### src/rtl/sram_pipe.sv
// sram_pipe: single-port node-table SRAM with a valid/ready request port,
// bit-masked writes, a fixed READ_LAT response pipeline and an init sweep
// that writes INIT_VALUE to every word after reset.
module sram_pipe #(
    parameter int unsigned           ADDR_WIDTH = 5,
    parameter int unsigned           DATA_WIDTH = 34,
    parameter int unsigned           DEPTH      = 32,
    parameter int unsigned           READ_LAT   = 2,
    parameter logic [DATA_WIDTH-1:0] INIT_VALUE = '0
) (
    input  logic                  i_clk,
    input  logic                  i_rst,
    input  logic                  i_req_valid,
    output logic                  o_req_ready,
    input  logic                  i_write,
    input  logic [ADDR_WIDTH-1:0] i_addr,
    input  logic [DATA_WIDTH-1:0] i_data,
    input  logic [DATA_WIDTH-1:0] i_wmask,
    output logic                  o_rsp_valid,
    output logic [DATA_WIDTH-1:0] o_rsp_data,
    output logic                  o_rsp_err,
    output logic                  o_busy
);

    if (READ_LAT < 1 || READ_LAT > 4) begin : g_bad_lat
        $error("sram_pipe: READ_LAT must be in 1..4");
    end
    if (DEPTH < 1 || DEPTH > (1 << ADDR_WIDTH)) begin : g_bad_depth
        $error("sram_pipe: DEPTH must be in 1..2**ADDR_WIDTH");
    end

    typedef enum logic {
        ST_INIT,
        ST_RUN
    } state_e;

    localparam logic [ADDR_WIDTH-1:0] LAST_ADDR = ADDR_WIDTH'(DEPTH - 1);
    localparam logic [ADDR_WIDTH:0]   DEPTH_W   = (ADDR_WIDTH + 1)'(DEPTH);

    state_e                  state_q, state_d;
    logic [ADDR_WIDTH-1:0]   cnt_q, cnt_d;
    logic                    init_we;

    logic [DATA_WIDTH-1:0]   mem_q [DEPTH];

    logic                    vld_q [READ_LAT];
    logic                    err_q [READ_LAT];
    logic [DATA_WIDTH-1:0]   dat_q [READ_LAT];

    logic                    run;
    logic                    addr_ok;
    logic                    wr_acc;
    logic                    rd_acc;
    logic [DATA_WIDTH-1:0]   rd_data;

    assign run     = (state_q == ST_RUN);
    assign addr_ok = ({1'b0, i_addr} < DEPTH_W);
    assign wr_acc  = run & i_req_valid & i_write & addr_ok;
    assign rd_acc  = run & i_req_valid & ~i_write;
    assign rd_data = addr_ok ? mem_q[i_addr] : '0;

    // Next state: sweep the counter through every word, then serve requests.
    always_comb begin
        state_d = state_q;
        cnt_d   = cnt_q;
        init_we = 1'b0;
        case (state_q)
            ST_INIT: begin
                init_we = 1'b1;
                if (cnt_q == LAST_ADDR) begin
                    state_d = ST_RUN;
                end else begin
                    cnt_d = cnt_q + ADDR_WIDTH'(1);
                end
            end
            ST_RUN:  state_d = ST_RUN;
            default: state_d = ST_INIT;
        endcase
    end

    // State register; reset always restarts the sweep from word 0.
    always_ff @(posedge i_clk) begin
        if (i_rst) begin
            state_q <= ST_INIT;
            cnt_q   <= '0;
        end else begin
            state_q <= state_d;
            cnt_q   <= cnt_d;
        end
    end

    // Storage: init sweep writes whole words, requests merge under the mask.
    always_ff @(posedge i_clk) begin
        if (!i_rst) begin
            if (init_we) begin
                mem_q[cnt_q] <= INIT_VALUE;
            end else if (wr_acc) begin
                mem_q[i_addr] <= (mem_q[i_addr] & ~i_wmask) | (i_data & i_wmask);
            end
        end
    end

    // Read pipeline: data/err only advance with a valid, so the last stage
    // keeps the previous response visible between pulses.
    always_ff @(posedge i_clk) begin
        if (i_rst) begin
            for (int unsigned i = 0; i < READ_LAT; i++) begin
                vld_q[i] <= 1'b0;
                err_q[i] <= 1'b0;
                dat_q[i] <= '0;
            end
        end else begin
            vld_q[0] <= rd_acc;
            if (rd_acc) begin
                dat_q[0] <= rd_data;
                err_q[0] <= ~addr_ok;
            end
            for (int unsigned i = 1; i < READ_LAT; i++) begin
                vld_q[i] <= vld_q[i-1];
                if (vld_q[i-1]) begin
                    dat_q[i] <= dat_q[i-1];
                    err_q[i] <= err_q[i-1];
                end
            end
        end
    end

    assign o_req_ready = run;
    assign o_busy      = ~run;
    assign o_rsp_valid = vld_q[READ_LAT-1];
    assign o_rsp_data  = dat_q[READ_LAT-1];
    assign o_rsp_err   = err_q[READ_LAT-1];

endmodule
### config.mk
export PLATFORM = asap7
export DESIGN_NAME = sram_pipe
export DESIGN_NICKNAME = d
export VERILOG_FILES = /design/src/rtl/sram_pipe.sv
export SDC_FILE = /design/constraint.sdc
export NUM_CORES = 1
export LEC_CHECK = 0
export BUFFER_PORTS_ARGS = -buffer_cell BUFx4_ASAP7_75t_R
export CAP_MARGIN = 5
export CORE_ASPECT_RATIO = 1.1
export CORE_UTILIZATION = 60
export CORNER = TC
export CTS_BUF_LIST = BUFx8_ASAP7_75t_R BUFx16f_ASAP7_75t_R
export DETAILED_ROUTE_END_ITERATION = 6
export PLACE_DENSITY_LB_ADDON = 0.2
export SLEW_MARGIN = 20
export SYNTH_ARGS = -nofsm -noshare
export SYNTH_HDL_FRONTEND = slang
export SYNTH_SLANG_ARGS = --single-unit
export TNS_END_PERCENT = 10
### constraint.sdc
# times in ps, capacitances in fF
create_clock -name i_clk -period 926 [get_ports i_clk]
set_input_delay 46.3 -clock i_clk [delete_from_list [all_inputs] [get_ports i_clk]]
set_output_delay 46.3 -clock i_clk [all_outputs]
set_load 0.5 [all_outputs]
### asap7_excerpts/config.mk
# Some lines of asap7/config.mk
# The design's config.mk overrides what is set with ?=.
export DONT_USE_CELLS          = *x1p*_ASAP7* *xp*_ASAP7*
export DONT_USE_CELLS          += SDF* ICG*
export PLACE_DENSITY ?= 0.60
export MIN_ROUTING_LAYER       ?= M2
export MIN_CLK_ROUTING_LAYER   ?= M4
export MAX_ROUTING_LAYER       ?= M7
### asap7_excerpts/tech.lef
# Some lines of asap7/lef/asap7_tech_1x_201209.lef
LAYER M1
  TYPE ROUTING ;
  DIRECTION VERTICAL ;
  PITCH 0.036 ;
  WIDTH 0.018 ;
END M1
LAYER M2
  TYPE ROUTING ;
  DIRECTION HORIZONTAL ;
  WIDTH 0.018 ;
  PITCH 0.045 0.036 ;
END M2
LAYER M3
  TYPE ROUTING ;
  DIRECTION VERTICAL ;
  PITCH 0.036 ;
  WIDTH 0.018 ;
END M3
LAYER M4
  TYPE ROUTING ;
  DIRECTION HORIZONTAL ;
  PITCH 0.048 ;
  WIDTH 0.024 ;
END M4
LAYER M5
  TYPE ROUTING ;
  DIRECTION VERTICAL ;
  PITCH 0.048 ;
  WIDTH 0.024 ;
END M5
LAYER M6
  TYPE ROUTING ;
  DIRECTION HORIZONTAL ;
  PITCH 0.064 ;
  WIDTH 0.032 ;
END M6
LAYER M7
  TYPE ROUTING ;
  DIRECTION VERTICAL ;
  PITCH 0.064 ;
  WIDTH 0.032 ;
  TYPE ROUTING ;
  DIRECTION VERTICAL ;
END M7
# Some lines of asap7/lef/asap7sc7p5t_28_R_1x_220121a.lef
SITE asap7sc7p5t
  CLASS CORE ;
  SIZE 0.054 BY 0.270 ;
END asap7sc7p5t
### asap7_excerpts/setRC.tcl
# Some lines of asap7/setRC.tcl
# Resistance in kohm and capacitance in fF, per um of wire. Final timing uses extracted values instead.
set_layer_rc -layer M2 -resistance 4.62311E-02 -capacitance 1.84542E-01
set_layer_rc -layer M3 -resistance 3.63251E-02 -capacitance 1.53955E-01
set_layer_rc -layer M4 -resistance 2.03083E-02 -capacitance 1.89434E-01
set_layer_rc -layer M5 -resistance 1.93005E-02 -capacitance 1.71593E-01
set_layer_rc -layer M6 -resistance 1.18619E-02 -capacitance 1.76146E-01
set_layer_rc -layer M7 -resistance 1.25311E-02 -capacitance 1.47030E-01
set_wire_rc -signal -resistance 3.23151E-02 -capacitance 1.73323E-01
set_wire_rc -clock -resistance 5.13971E-02 -capacitance 1.44549E-01
### asap7_excerpts/cells.lib
/* Excerpt of the cell library that the flow read, with its values unchanged. It holds, for a
   selection of cell families, the type with the most total area after synthesis of the first run.
   Some cells of the worst setup path after synthesis of the first run are included. Delay tables
   are given for some arcs of that path, cut to the rows and columns near its slews and loads. Of an
   arc's conditions, only those that set its delay on the path are kept. The other tables are
   samples, cut to their first index points. Units and nominal conditions, the same in each file,
   are given once. Other cells, attributes and tables are omitted. */
/* asap7/lib/NLDM/asap7sc7p5t_AO_RVT_TT_nldm_211120.lib.gz */
library (asap7sc7p5t_AO_RVT_TT_nldm_211120) {
  delay_model : table_lookup;
  capacitive_load_unit (1,ff);
  leakage_power_unit : "1pW";
  time_unit : "1ps";
  voltage_unit : "1V";
  nom_temperature : 25;
  nom_voltage : 0.7;
  operating_conditions (PVT_0P7V_25C) {
    process : 1;
    temperature : 25;
    voltage : 0.7;
  }
  lu_table_template (delay_template_7x7_x1) {
    variable_1 : input_net_transition;
    variable_2 : total_output_net_capacitance;
  }
  cell (AO21x1_ASAP7_75t_R) {
    area : 0.08748;
    leakage_power () {
      value : 121.333;
    }
    pin (Y) {
      direction : output;
      function : "(A1 * A2) + (B)";
      timing () {
        related_pin : "B";
        timing_sense : positive_unate;
        timing_type : combinational;
        when : "(!A1 * A2)";
        cell_rise (delay_template_7x7_x1) {
          index_1 ("5, 10, 20");
          index_2 ("0.72, 1.44");
          values ( \
            "13.7514, 16.8361", \
            "15.5146, 18.6053", \
            "18.483, 21.5831" \
          );
        }
      }
    }
    pin (A1) {
      direction : input;
      capacitance : 0.556025;
    }
    pin (A2) {
      direction : input;
      capacitance : 0.57002;
    }
    pin (B) {
      direction : input;
      capacitance : 0.570737;
    }
  }
}
/* asap7/lib/NLDM/asap7sc7p5t_INVBUF_RVT_TT_nldm_220122.lib.gz */
library (asap7sc7p5t_INVBUF_RVT_TT_nldm_211120) {
  lu_table_template (delay_template_7x7_x1) {
    variable_1 : input_net_transition;
    variable_2 : total_output_net_capacitance;
  }
  cell (BUFx2_ASAP7_75t_R) {
    area : 0.0729;
    pin (Y) {
      direction : output;
      function : "A";
      timing () {
        related_pin : "A";
        timing_sense : positive_unate;
        timing_type : combinational;
        cell_rise (delay_template_7x7_x1) {
          index_1 ("40, 80, 160");
          index_2 ("2.88, 5.76");
          values ( \
            "31.04, 37.1229", \
            "38.488, 44.615", \
            "48.4698, 54.6971" \
          );
        }
      }
    }
    pin (A) {
      direction : input;
      capacitance : 0.534279;
    }
  }
  cell (INVx2_ASAP7_75t_R) {
    area : 0.05832;
    pin (Y) {
      direction : output;
      function : "!A";
      timing () {
        related_pin : "A";
        timing_sense : negative_unate;
        timing_type : combinational;
        cell_rise (delay_template_7x7_x1) {
          index_1 ("10, 20");
          index_2 ("1.44, 2.88, 5.76");
          values ( \
            "8.27935, 11.1874, 16.9408", \
            "11.0707, 14.8192, 20.7805" \
          );
        }
      }
    }
    pin (A) {
      direction : input;
      capacitance : 1.19281;
    }
  }
}
/* asap7/lib/NLDM/asap7sc7p5t_SEQ_RVT_TT_nldm_220123.lib */
library (asap7sc7p5t_SEQ_RVT_TT_nldm_220123) {
  power_lut_template (passive_power_template_7x1) {
    variable_1 : input_transition_time;
  }
  cell (DFFHQNx1_ASAP7_75t_R) {
    area : 0.2916;
    leakage_power () {
      value : 229.737;
    }
    pin (QN) {
      direction : output;
      function : "IQN";
    }
    pin (CLK) {
      direction : input;
      capacitance : 0.474736;
      internal_power () {
        when : "(!D * !QN)";
        fall_power (passive_power_template_7x1) {
          index_1 ("5, 10");
          values ( \
            "0.573837, 0.570405" \
          );
        }
      }
    }
    pin (D) {
      direction : input;
      capacitance : 0.558822;
    }
    ff (IQN,IQNN) {
      clocked_on : "CLK";
      next_state : "!D";
    }
  }
}
/* asap7/lib/NLDM/asap7sc7p5t_SIMPLE_RVT_TT_nldm_211120.lib.gz */
library (asap7sc7p5t_SIMPLE_RVT_TT_nldm_211120) {
  lu_table_template (delay_template_7x7_x1) {
    variable_1 : input_net_transition;
    variable_2 : total_output_net_capacitance;
  }
  cell (AND4x2_ASAP7_75t_R) {
    area : 0.11664;
    pin (Y) {
      direction : output;
      function : "(A * B * C * D)";
      timing () {
        related_pin : "A";
        timing_sense : positive_unate;
        timing_type : combinational;
        cell_rise (delay_template_7x7_x1) {
          index_1 ("20, 40");
          index_2 ("2.88, 5.76");
          values ( \
            "41.0881, 48.7521", \
            "46.9299, 54.574" \
          );
        }
      }
    }
    pin (A) {
      direction : input;
      capacitance : 0.594102;
    }
    pin (B) {
      direction : input;
      capacitance : 0.551155;
    }
    pin (C) {
      direction : input;
      capacitance : 0.548683;
    }
    pin (D) {
      direction : input;
      capacitance : 0.565816;
    }
  }
  cell (NOR2x1_ASAP7_75t_R) {
    area : 0.08748;
    leakage_power () {
      value : 82.0628;
    }
    pin (Y) {
      direction : output;
      function : "(!A * !B)";
    }
    pin (A) {
      direction : input;
      capacitance : 1.00136;
    }
    pin (B) {
      direction : input;
      capacitance : 1.01718;
    }
  }
}
# Cells and area after synthesis of the first run, for the excerpt's cell types
[synth_cell_usage]
columns = ["cell", "n", "total_area_um2"]
rows = [
  ["DFFHQNx1", 1164, 339.422],
  ["AO21x1", 1519, 132.882],
  ["NOR2x1", 710, 62.111],
  ["BUFx2", 318, 23.182],
  ["AND4x2", 1, 0.117],
  ["INVx2", 1, 0.058],
  ["other types (27)", 2677, 229.635],
  ["total", 6390, 787.407],
]

# Cell delays on the worst setup path before layout of the first run
# OpenSTA, ideal clock, no wires.
[synth_launch]
kind = "flip-flop to flip-flop"
launch_clk_at_ps = 0.0
[synth_arcs]
columns = ["cell", "pins", "edge_in_out", "input_slew_ps", "output_load_fF", "cell_delay_ps"]
rows = [
  ["DFFHQNx1", "CLK -> QN", "rise -> fall", 0.0, 1.70, 50.4],
  ["BUFx6f", "A -> Y", "fall -> fall", 26.8, 7.23, 26.5],
  ["INVx2", "A -> Y", "fall -> rise", 13.3, 4.24, 15.1],
  ["AND4x2", "A -> Y", "rise -> rise", 21.2, 2.97, 41.7],
  ["BUFx3", "A -> Y", "rise -> rise", 23.9, 6.75, 29.4],
  ["OAI21x1", "A2 -> Y", "rise -> fall", 24.0, 2.16, 16.4],
  ["AND3x1", "C -> Y", "fall -> fall", 20.9, 0.63, 20.4],
  ["BUFx3", "A -> Y", "fall -> fall", 7.9, 8.09, 26.3],
  ["NAND2x1", "B -> Y", "fall -> rise", 22.5, 3.90, 27.6],
  ["BUFx2", "A -> Y", "rise -> rise", 41.4, 5.26, 36.3],
  ["AND2x2", "B -> Y", "rise -> rise", 27.4, 0.56, 23.8],
  ["AO21x1", "B -> Y", "rise -> rise", 8.5, 0.56, 14.3],
]
[synth_path_end]
t_arrival_ps = 328.3
t_required_ps = 906.0
path_slack_ps = 577.7

==> results of run 1 <==
## sequential cells by signal, indices dropped and copies added (netlist names)
name and count:
mem_q 1088, dat_q 68, cnt_q 5, vld_q 2, o_req_ready 1
## worst paths after layout
kind,endpoint,slack (ps),cells after the start
max,mem_q[29][31],266,8
min,vld_q[0][1],8,4
max reg2reg,mem_q[29][31],266,8
min reg2reg,dat_q[0][42],64,2
## Yosys cell counts (7+ instances only)
cell type,instances,area share [%]
AND2x4,7,0.13
NOR2x1,710,7.9
AND3x1,43,0.48
BUFx6f,91,1.7
AO21x1,1519,17
BUFx4f,24,0.36
INVx1,640,3.6
AOI22x1,7,0.13
NAND2x1,442,4.9
BUFx2,318,2.9
OR4x1,45,0.58
DFFHQNx1,1164,43
OR3x1,8,0.089
AND2x2,582,6.5
NAND2x2,9,0.17
OR5x1,8,0.12
BUFx3,135,1.5
OA21x2,277,3.6
OAI21x1,7,0.10
OA211x2,324,4.8
AND4x1,7,0.091
## cells by family (layout without fill, tap and decap cells)
kind of cell | count (synthesis) | count (layout) | synth area share (%)
other | 1 | 1 | 0.00555
xor gates and xnor gates | 2 | 2 | 0.0407
DFF | 1164 | 1164 | 43.1
buffers and inverters | 1213 | 923 | 10.2
and+or+nand+nor | 1866 | 1866 | 21.0
AOI/OAI and AO/OA | 2144 | 2144 | 25.7
## worst max-delay path, delay by kind of cell, from the launching register on
kind	cells	cell delay, ps
and+or+nand+nor	3	300
AOI/OAI and AO/OA	3	130
buffers and inverters	2	102
DFF	1	87
## cell type report
type                       count  area share (%)
multi-input combinational   4012            46.6
sequential                  1164            43.0
inverter                     641            3.55
clock buffer                  79            2.88
timing repair buffer         171            2.40
tap                          351            1.30
clock inverter                32           0.321
tie                            1         0.00554
## what timing repair did
action | 4_1_cts | 5_1_grt
resized for setup | 0 | 0
hold buffers | 2 | 0
hold endpoints to repair | 6 | 0
## power groups by stage
stage	registers, uW	logic [uW]	clock network, uW
finish	1600	269	1050
global route	1600	278	1090
CTS	1600	265	1050
detailed placement	1650	263	0
global placement	1650	262	0
floorplan	1650	233	0
## layer usage
metal,vias up,global-route usage [%]
M5,12,1.69
M1,19990,-
M3,3350,29.9
M4,249,4.21
M2,29094,35.3
M7,-,0
M6,4,0
## metrics by stage
step                worst slack (ps)  cells  area (um^2)
CTS                              280   6447          788
finish                           266   6451          790
global placement                 303   6334          763
detailed placement               288   6334          763
global route                     256   6451          790
floorplan                        578   6390          787
==> metrics list, run 1 <==
- Outcome: finished, violations left
* Violations in the final reports: slew limit
* Final critical-path required period: 660 ps
- After detailed routing, the average wire length per cell comes to 2.86 um.
* Hold Worst Slack: 8.04 ps
* Final-report max-slew violation count: 72
- Clock network fraction of design power: 36.1%
- Required time at the worst-slack endpoint: 1017 ps
- Relative to the synthesized area, the layout overhead comes to 0.296%.
- Length of the first detailed-routing pass in iterations: 4
* Total number of nets in the final design: 6127
- Derived from the worst setup path, the maximum achievable clock frequency is 1520 MHz.
* Library cells used by synthesis: 33
* Area taken by multi-input logic gates: 368 um^2
* Top flip-flop cell by instance count after synthesis: DFFHQNx1
- The detail route stage leaves a number of antenna-violating nets equal to 0.
* Syn Std Cell Area: 787 um^2
- CTS built an H-tree with a depth of 2.
- Residual DRC count: 0
- Global router's overall resource usage: 14.6%
- Cell internal power dissipation: 2220 uW
- Among all stages on the critical path, the largest delay is contributed by NAND2x1.
- Number of fill cells: 6797
- The wire-length estimate of the detail-placed layout is 10600 um.
* Vias in the first global route: 44904
* Clock insertion delay at the later pin of the skew report: 117 ps
- Reg2reg start: o_req_ready
* Ys Warns: 1
- Across all layers, the routed design uses 52699 vias.
* Transition time at the pin with the least slew margin: 404 ps
- The sequential cells in the finished layout cover a total of 339 um^2.
- Sw frac: 23.8%
- The share of total power dissipated in combinational logic is 9.2%.
- Worst VDD drop: 1870 uV
- The worst setup path is of the flop to flop kind.
- Summed over all layers, the global routing overflow is 0.
- Dividing the detail-routed via count by the number of cells gives 8.17.
* CTS tree: done
* Post-synthesis area per instance: 0.123 um^2
- Crit. Startpoint: o_req_ready
* Final clock period utilization by the worst path: 71.3%
* Setup repair after global routing missed its margin: no
* Static leakage power: 0.791 uW
- No sink is reached through more buffers than the 3 on the longest clock path.
- Kind of launch point of the worst setup path: flop
* PnR Total Power: 2920 uW
- Largest fanout on the critical path: 41
* Power spent charging and discharging nets: 694 uW
* Critical path, cell by cell: INVx2 > AND4x2 > OA21x2 > AOI211x1 > NAND2x1 > BUFx3 > AND2x2 > AO21x1
- Clock transition time at the flip-flop clock pins of the worst setup and hold paths: 19 ps
- Summed over all nets, wire length on M3 after detailed routing comes to 8840 um.
* Core occupancy in the finished layout: 60.5%
- Height of the die: 40.0 um
* Horizontal die dimension: 36.5 um
- After floorplanning, the core was sized to cover 1300 um^2.
* Number of input and output port buffers inserted: 113
- Across the routed clock network, the largest skew measured is 15.2 ps.
- The repair_antennas step left the layout with diodes totalling 0.
* Number of buffers inserted by post-CTS setup repair: 0
- 115 I/O pins were placed.
- Root buf cell: BUFx8
- Initial core utilization: 60.4%
* Maximum single-stage delay on the critical path: 156 ps
- Sequential element share of the synthesized area: 43.1%
- Of the cells placed in the final design, the portion with a size suffix greater than 1 is 24.4%.
* DR iter-0 viols: 1286
- The synthesized design contains 1164 register bits.
* Most common cell after layout, fill and taps aside: AO21x1
- Syn_nets: 6467
- For the worst setup path, the data arrival time is 751 ps.
- Global placement routability congestion: 0.590
- Critical hold path startpoint: i_rst
- The die covers 1460 um^2.
- Sinks on Clock Net: 1164
- The tool flagged a number of max-cap violations equal to 0.
* Number of placement rows: 140
- The cell count after synthesis came out at 6390.
- After detailed routing, the M4 layer carries 2430 um of wire.
* Async set or reset register ratio after synthesis: 0%
* Final count of hold timing violations: 0
* Final setup fails: 0
* Topmost layer with routed signal wires: M7
* Total negative slack: 0 ps
- Routed M2 length: 6910 um
- Worst hold path class: input pin to flop
- The library cells used most frequently in the layout, excluding fill and tap cells, are AO21x1, DFFHQNx1, NOR2x1.
* Power density normalized to cell area: 3700 nW/um^2
* Number of buffers created by CTS: 59
- STA classifies the critical path endpoint as a flop.
- Post-Route WL: 18500 um
- The first global-routing pass estimated 26600 um of wire.
- The worst pin sits at a relative slew slack of -26.3%.
- Entering global routing, the biggest net connects 139 pins.
* Portion of total power attributed to sequential cells: 54.7%
Note: power is estimated with default switching activity, not from simulation.
==> run 2, diff against run 1 <==
--- a/config.mk
+++ b/config.mk
@@ -8,7 +8,7 @@
 export BUFFER_PORTS_ARGS = -buffer_cell BUFx4_ASAP7_75t_R
 export CAP_MARGIN = 5
 export CORE_ASPECT_RATIO = 1.1
-export CORE_UTILIZATION = 60
+export CORE_UTILIZATION = 57
 export CORNER = TC
 export CTS_BUF_LIST = BUFx8_ASAP7_75t_R BUFx16f_ASAP7_75t_R
 export DETAILED_ROUTE_END_ITERATION = 6
==> constraint.sdc (replaced) <==
# times in ps, capacitances in fF
create_clock -name i_clk -period 555 [get_ports i_clk]
set_input_delay 27.75 -clock i_clk [delete_from_list [all_inputs] [get_ports i_clk]]
set_output_delay 27.75 -clock i_clk [all_outputs]
set_load 0.5 [all_outputs]
==> run 2 against run 1 <==
The flow now finishes without violations. Flip-flop and latch count stayed put. Final area is 1.3% higher. Non-clock buffer count is 99 higher. Critical path type unchanged.
==> metrics list, run 2 (same netlist as run 1, synthesis figures left out) <==
* Skew final: 13.8 ps (-1.43 ps)
* Routed M2 length: 7230 um (+4.6%)
- Power density normalized to cell area: 6040 nW/um^2 (+63%)
* Clock transition time at the flip-flop clock pins of the worst setup and hold paths: 21 ps (about the same)
- The clock sink total came to 1164 (unchanged).
- The detailed-router iteration count before antenna repair is 4 (unchanged).
- Area taken by multi-input logic gates: 368 um^2 (unchanged)
- Number of placement rows: 144 (+2.9%)
* Kind of launch point of the worst setup path: flop
- The iteration-0 DRC count of the detailed router was 1366 (+6.2%).
* Initial core utilization: 57.3% (-3.1 points)
* Top reg by flops: mem_q
- The number of nets in the final layout came to 6226 (+1.6%).
- The startpoint identified for the worst register-to-register timing path is o_req_ready.
* Worst VDD drop: 4060 uV (+120%)
* Residual DRC count: 0 (unchanged)
- Setup repair after global routing left no endpoint under its margin.
- The ratio of cells with drive above 1 in the final layout came to 25.6% (+1.2 points).
- The largest net degree at the start of global routing was 122 (-12%).
* Flip-flop count of the largest register, all copies and words added: 1088 (unchanged)
- The area of all sequential standard cells came to 339 um^2 (unchanged).
* Maximum level of the CTS H-tree: 2 (unchanged)
- The final max-slew violation count was 0 (-100%).
- The number of vias per cell after detailed routing was 8.20 (+0.38%).
* Vias: 53774 (+2.0%)
- The total power came to 4830 uW (+65%).
* Worst hold path class: input pin to flop
- The maximum clock rate was 2050 MHz (+35%).
* Hold buffers post-CTS: 14 (+12)
* Final instance area: 800 um^2 (+1.3%)
- The deepest clock path buffer count came to 3 (unchanged).
- Clock insertion delay at the later pin of the skew report: 114 ps (-3 ps)
- Rel. slew slack: 30.2% (+56 points)
* Post-detailed-route wirelength per cell: 2.95 um (+3.2%)
- Post-Route WL: 19400 um (+4.9%)
- Detail Route M4 WL: 2660 um (+9.5%)
- The buffers inserted during post-CTS setup optimization was 0 (unchanged).
- The number of buffer cells added on primary ports is 113 (unchanged).
- The overall overflow remaining after global route is 0 (unchanged).
- Placed cell areas: 775 um^2 (+1.6%)
- Total negative slack: 0 ps (unchanged)
* Final count of hold timing violations: 0 (unchanged)
- The total global-route track usage was 14.7% (+0.16 points).
- In the layout the commonest cells are AO21x1, DFFHQNx1, NOR2x1.
* Final setup fails: 0 (unchanged)
- Hold Worst Slack: 7.07 ps (-0.971 ps)
* P&R area growth vs syn: 1.56%
* Transition time at the pin with the least slew margin: 223 ps (-181 ps)
* Number of violations of the max-capacitance limit: 0 (unchanged)
- The leakage power summed over all cells was 0.812 uW (+2.7%).
- CTS tree: done
- Data arrival time of the worst path: 588 ps (-163 ps)
- The shortest period the worst path allows came to 488 ps (-172 ps).
* Die area: 1530 um^2 (+5.0%)
- STA classifies the critical path endpoint as a flop.
- In the final layout, the registers with the most flip-flops are mem_q: 1088 flops, dat_q: 68 flops, cnt_q: 5 flops.
- Final clock period utilization by the worst path: 88.0% (+17 points)
- Global placement routability congestion: 0.586 (-0.76%)
- Detailed-routed wire length on M3: 9190 um (+4.0%)
- The number of top-level pins came to 115 (unchanged).
* Number of fill cells: 7161 (+5.4%)
- The number of diodes came to 0 (unchanged).
* Core ar.: 1380 um^2 (+5.4%)
- The via count of the first global-routing pass is 45179 (+0.61%).
- Leaving out fill and tap cells, the most frequent cell in the layout is AO21x1.
- Outcome: completed
- Required time at the worst-slack endpoint: 654 ps (-363 ps)
- First-pass GRT wire length: 27700 um (+4.1%)
* Crit. Startpoint: o_req_ready
- The worst hold path begins at i_wmask[32].
- The worst setup path is of the flop to flop kind.
- The die boundary height came to 41.0 um (+2.5%).
* Count of nets left with antenna violations after detail routing: 0 (unchanged)
- Cells resized by post-CTS repair: 0 (unchanged)
- HPWL after DPL: 11700 um (+10%)
- Number of buffers created by CTS: 59 (unchanged)
- The floorplan die width came to 37.4 um (+2.5%).
* Largest fanout on the critical path: 21 (-49%)
* Root buf cell: BUFx8
## run 2: changes by cell type in the layout (fill, tap and decap cells not counted), moves of 2 or more
cell and delta:
INVx2 +5, INVx5 +2, BUFx2 +12, INVx3 -5
BUFx3 +30, BUFx8 +3, BUFx6f +59, BUFx16f -7
## run 2: worst paths after layout
check             endpoint  slack [ps]  depth (start not counted)
max reg2reg   mem_q[13][6]          67                          9
min reg2reg   mem_q[1][29]          68                          2
max           mem_q[13][6]          67                          9
min          mem_q[12][32]           7                          4
## run 2: per-layer routing
metal  GRT usage (%)  vias to the layer above  part of all wire [%]
M3              29.8                     3627                    47
M5              1.62                        4                   1.5
M6                 0                        0                 0.031
M1                 -                    20186                     -
M7                 0                        -                     0
M2              36.3                    29722                    37
M4              3.98                      235                    14
## run 2: worst max-delay path, cell delays in order, from the launching register on
cell and delay (ps):
DFFHQNx1 58, INVx2 22, AND4x2 44, BUFx3 41
OA21x2 39, AND3x1 61, NAND2x1 77, BUFx6f 48
AND2x2 35, AO21x1 21
## run 2: report_power, final
group	switching, uW	internal (uW)
Combinational	222	234
Clock	869	837
Sequential	62.4	2600
Total	1150	3670
## run 2: cell type report
type | instances | share of cell area [%]
inverter | 641 | 3.51
tap | 361 | 1.32
clock inverter | 32 | 0.255
multi-input combinational | 4012 | 46.0
clock buffer | 77 | 2.71
sequential | 1164 | 42.4
tie | 1 | 0.00547
timing repair buffer | 270 | 3.77
## run 2: per-stage QoR
step,setup slack (ps),utilization [%],std cells
after floorplan,207,-,6390
after global placement,78.9,56.3,6433
after detailed placement,78.6,56.3,6433
after CTS,79.7,58.1,6556
after global routing,63.2,58.2,6558
final,66.7,58.2,6558
==> run 3, diff against run 2 <==
--- a/config.mk
+++ b/config.mk
@@ -12,6 +12,7 @@
 export CORNER = TC
 export CTS_BUF_LIST = BUFx8_ASAP7_75t_R BUFx16f_ASAP7_75t_R
 export DETAILED_ROUTE_END_ITERATION = 6
+export MAX_ROUTING_LAYER = M5
 export PLACE_DENSITY_LB_ADDON = 0.2
 export SLEW_MARGIN = 20
 export SYNTH_ARGS = -nofsm -noshare
==> run 3 against run 2 <==
First-iteration DRC count rose by 7.2%. Power rose by 0.72%. Non-clock buffer count fell by 15. Maximum frequency rose by 1.2%. Flip-flop and latch count did not move. Clock skew rose by 0.92 ps. Sequential power barely moved. Worst setup slack improved by 5.7 ps. Combinational power fell by 0.9%. Critical path type unchanged.
==> metrics list, run 3 (same netlist as run 1, synthesis figures left out) <==
* Outcome: completed
- The number of setup violations in the final report was 0 (unchanged).
* Post-detailed-route wirelength per cell: 2.92 um (-1.2%)
- The number of top-level pins is 115 (unchanged).
- The initial cell density of the core came to 57.3% (unchanged).
* Largest fanout on the critical path: 22 (+4.8%)
- Counting flops per register, the top entry is mem_q.
- The number of failing hold endpoints at the final stage came to 0 (unchanged).
- The die boundary height is 41.0 um (unchanged).
- Least setup slack across all paths after layout: 72.4 ps (+5.75 ps)
- Sinks on Clock Net: 1164 (unchanged)
* Worst VDD drop: 3040 uV (-25%)
- Place WS: 55.6 ps (-23.0 ps)
- The final design area excluding fillers came to 799 um^2 (about the same).
* First-pass GRT wire length: 27400 um (-1.2%)
- P&R area growth vs syn: 1.48% (about the same)
- Global router's overall resource usage: 18.9% (+4.2 points)
* Slowest CP cell: NAND2x1
- The clock latency reported for the late side of the worst-skew pair is 116 ps (+2 ps).
- The power density of the placed cells is 6090 nW/um^2 (+0.80%).
- Share of layout cells above drive strength 1: 25.4% (-0.19 points)
* CTS Buffer Depth: 3 (unchanged)
* Maximum level of the CTS H-tree: 2 (unchanged)
- Skew final: 14.7 ps (+0.920 ps)
- The detailed-router iteration count before antenna repair is 4 (unchanged).
* Via density per instance: 8.10 (-1.2%)
- HPWL after DPL: 11500 um (-1.6%)
* Vias in the first global route: 44806 (-0.83%)
* Number of placement rows: 144 (unchanged)
* Post-Route WL: 19100 um (-1.5%)
* Kind of launch point of the worst setup path: flop
- The filler-free cell count of the finished design came to 6541 (-0.26%).
- The required time at the worst-slack endpoint was 656 ps (+2 ps).
- Flip-flop count of the largest register, all copies and words added: 1088 (unchanged)
* Number of input and output port buffers inserted: 113 (unchanged)
- Vias: 53004 (-1.4%)
- The max capacitance violation total is 0 (unchanged).
- Placed cell areas: 773 um^2 (-0.17%)
- The part of the cycle the worst path needs was 87.0% (-1.0 points).
- FMAX: 2070 MHz (+1.2%)
* Cell count after placement: 6420 (-0.20%)
- The floorplan die width came to 37.4 um (unchanged).
- Critical path, cell by cell: INVx2 > AND4x2 > BUFx3 > OA21x2 > AND3x1 > NAND2x1 > BUFx6f > AND2x2 > AO21x1
* Residual DRC count: 0 (unchanged)
- The leakage power summed over all cells was 0.811 uW (-0.15%).
- The area enclosed by the die boundary came to 1530 um^2 (unchanged).
- The path class of the tightest hold or removal check is input pin to flop.
- The iteration-0 DRC count of the detailed router is 1464 (+7.2%).
- Overflow left after global routing: 0 (unchanged)
* Number of buffers inserted by post-CTS setup repair: 0 (unchanged)
* Total negative slack: 0 ps (unchanged)
* Number of buffers created by CTS: 60 (+1.7%)
* Most common cell after layout, fill and taps aside: AO21x1
- Setup repair after global routing missed its margin: no
* Core ar.: 1380 um^2 (unchanged)
* Clock transition time at the flip-flop clock pins of the worst setup and hold paths: 19 ps (-2 ps)
- Largest registers in the final layout: mem_q: 1088 flops, dat_q: 68 flops, cnt_q: 5 flops
- The largest net degree at the start of global routing is 125 (+2.5%).
- The tightest slew margin relative to the limit is 20.3% (-9.9 points).
- The tree is rooted in a BUFx8.
* Transition time at the pin with the least slew margin: 255 ps (+31.5 ps)
- Maximum single-stage delay on the critical path: 75 ps (-2 ps)
* Critical path start-end classification: flop to flop
* Data arrival time of the worst path: 584 ps (-4 ps)
- Most frequent cells in the layout: AO21x1, DFFHQNx1, NOR2x1
- The shortest period the worst path allows came to 483 ps (-5.75 ps).
- Final-report max-slew violation count: 0 (unchanged)
* Count of nets left with antenna violations after detail routing: 0 (unchanged)
* Type of destination of the critical path: flop
- The routability congestion estimate from global placement is 0.649 (+11%).
- The number of nets in the final layout came to 6212 (-0.22%).
* Antenna diode instance count: 0 (unchanged)
* CTS tree: done
## run 3: cell count changes in the layout (fill, tap and decap cells not counted), moves of 2 or more
| cell | previous run | this run |
|---|---|---|
| BUFx16f | 56 | 60 |
| BUFx10 | 5 | 9 |
| BUFx8 | 21 | 19 |
| INVx3 | 5 | 2 |
| BUFx6f | 69 | 50 |
## run 3: metal layers
layer	vias to the layer above	track usage (%)	part of all wire (%)	wire length (um)
M2	29351	35.7	38	7230
M6	0	-	0	0
M4	200	3.75	13	2470
M1	20155	-	-	-
M7	-	-	0	0
M5	0	1.32	1.2	222
M3	3298	29.8	48	9170
## run 3: repair_timing
item / in CTS / in global routing
hold endpoints to repair: 39 / 0
hold buffers: 14 / 0
resized for setup: 0 / 0
## run 3: path summary, 6_finish.rpt
check,startpoint,end,slack [ps],depth (start not counted)
setup / recovery,o_req_ready,mem_q[13][14],72,9
hold / removal,i_wmask[26],mem_q[20][26],10,4
setup reg to reg,o_req_ready,mem_q[13][14],72,9
hold reg to reg,dat_q[0][11],dat_q[0][45],64,2
## run 3: through the flow
stage	total power, uW	hold WS, ps	util [%]
6_report	4860	9.67	58.1
5_1_grt	4940	4.48	58.1
4_1_cts	4860	0.640	58.1
3_5_place_dp	3200	62.1	56.2
3_3_place_gp	3200	61.5	56.2
2_1_floorplan	3140	48.6	-
## run 3: cell type report
cell class / count / area (um^2)
Timing Repair Buffer: 255 / 28.5
Multi-Input combinational cell: 4012 / 368
Clock inverter: 28 / 2.10
Inverter: 641 / 28.1
Sequential cell: 1164 / 339
Tap cell: 361 / 10.5
Fill cell: 7254 / 576
Clock buffer: 79 / 22.6
Tie cell: 1 / 0.0437
## run 3: worst max-delay path: cells and delay by family (launching register included)
| kind | cells | cell delay [ps] |
|---|---|---|
| buffers and inverters | 3 | 115 |
| flip-flops | 1 | 58 |
| AND/OR/NAND/NOR | 4 | 213 |
| AO/OA/AOI/OAI | 2 | 61 |
## run 3: where the power goes
part           switching, uW  internal, uW  total, uW
registers               61.9          2600       2670
clock network            873           873       1750
logic                    218           233        452
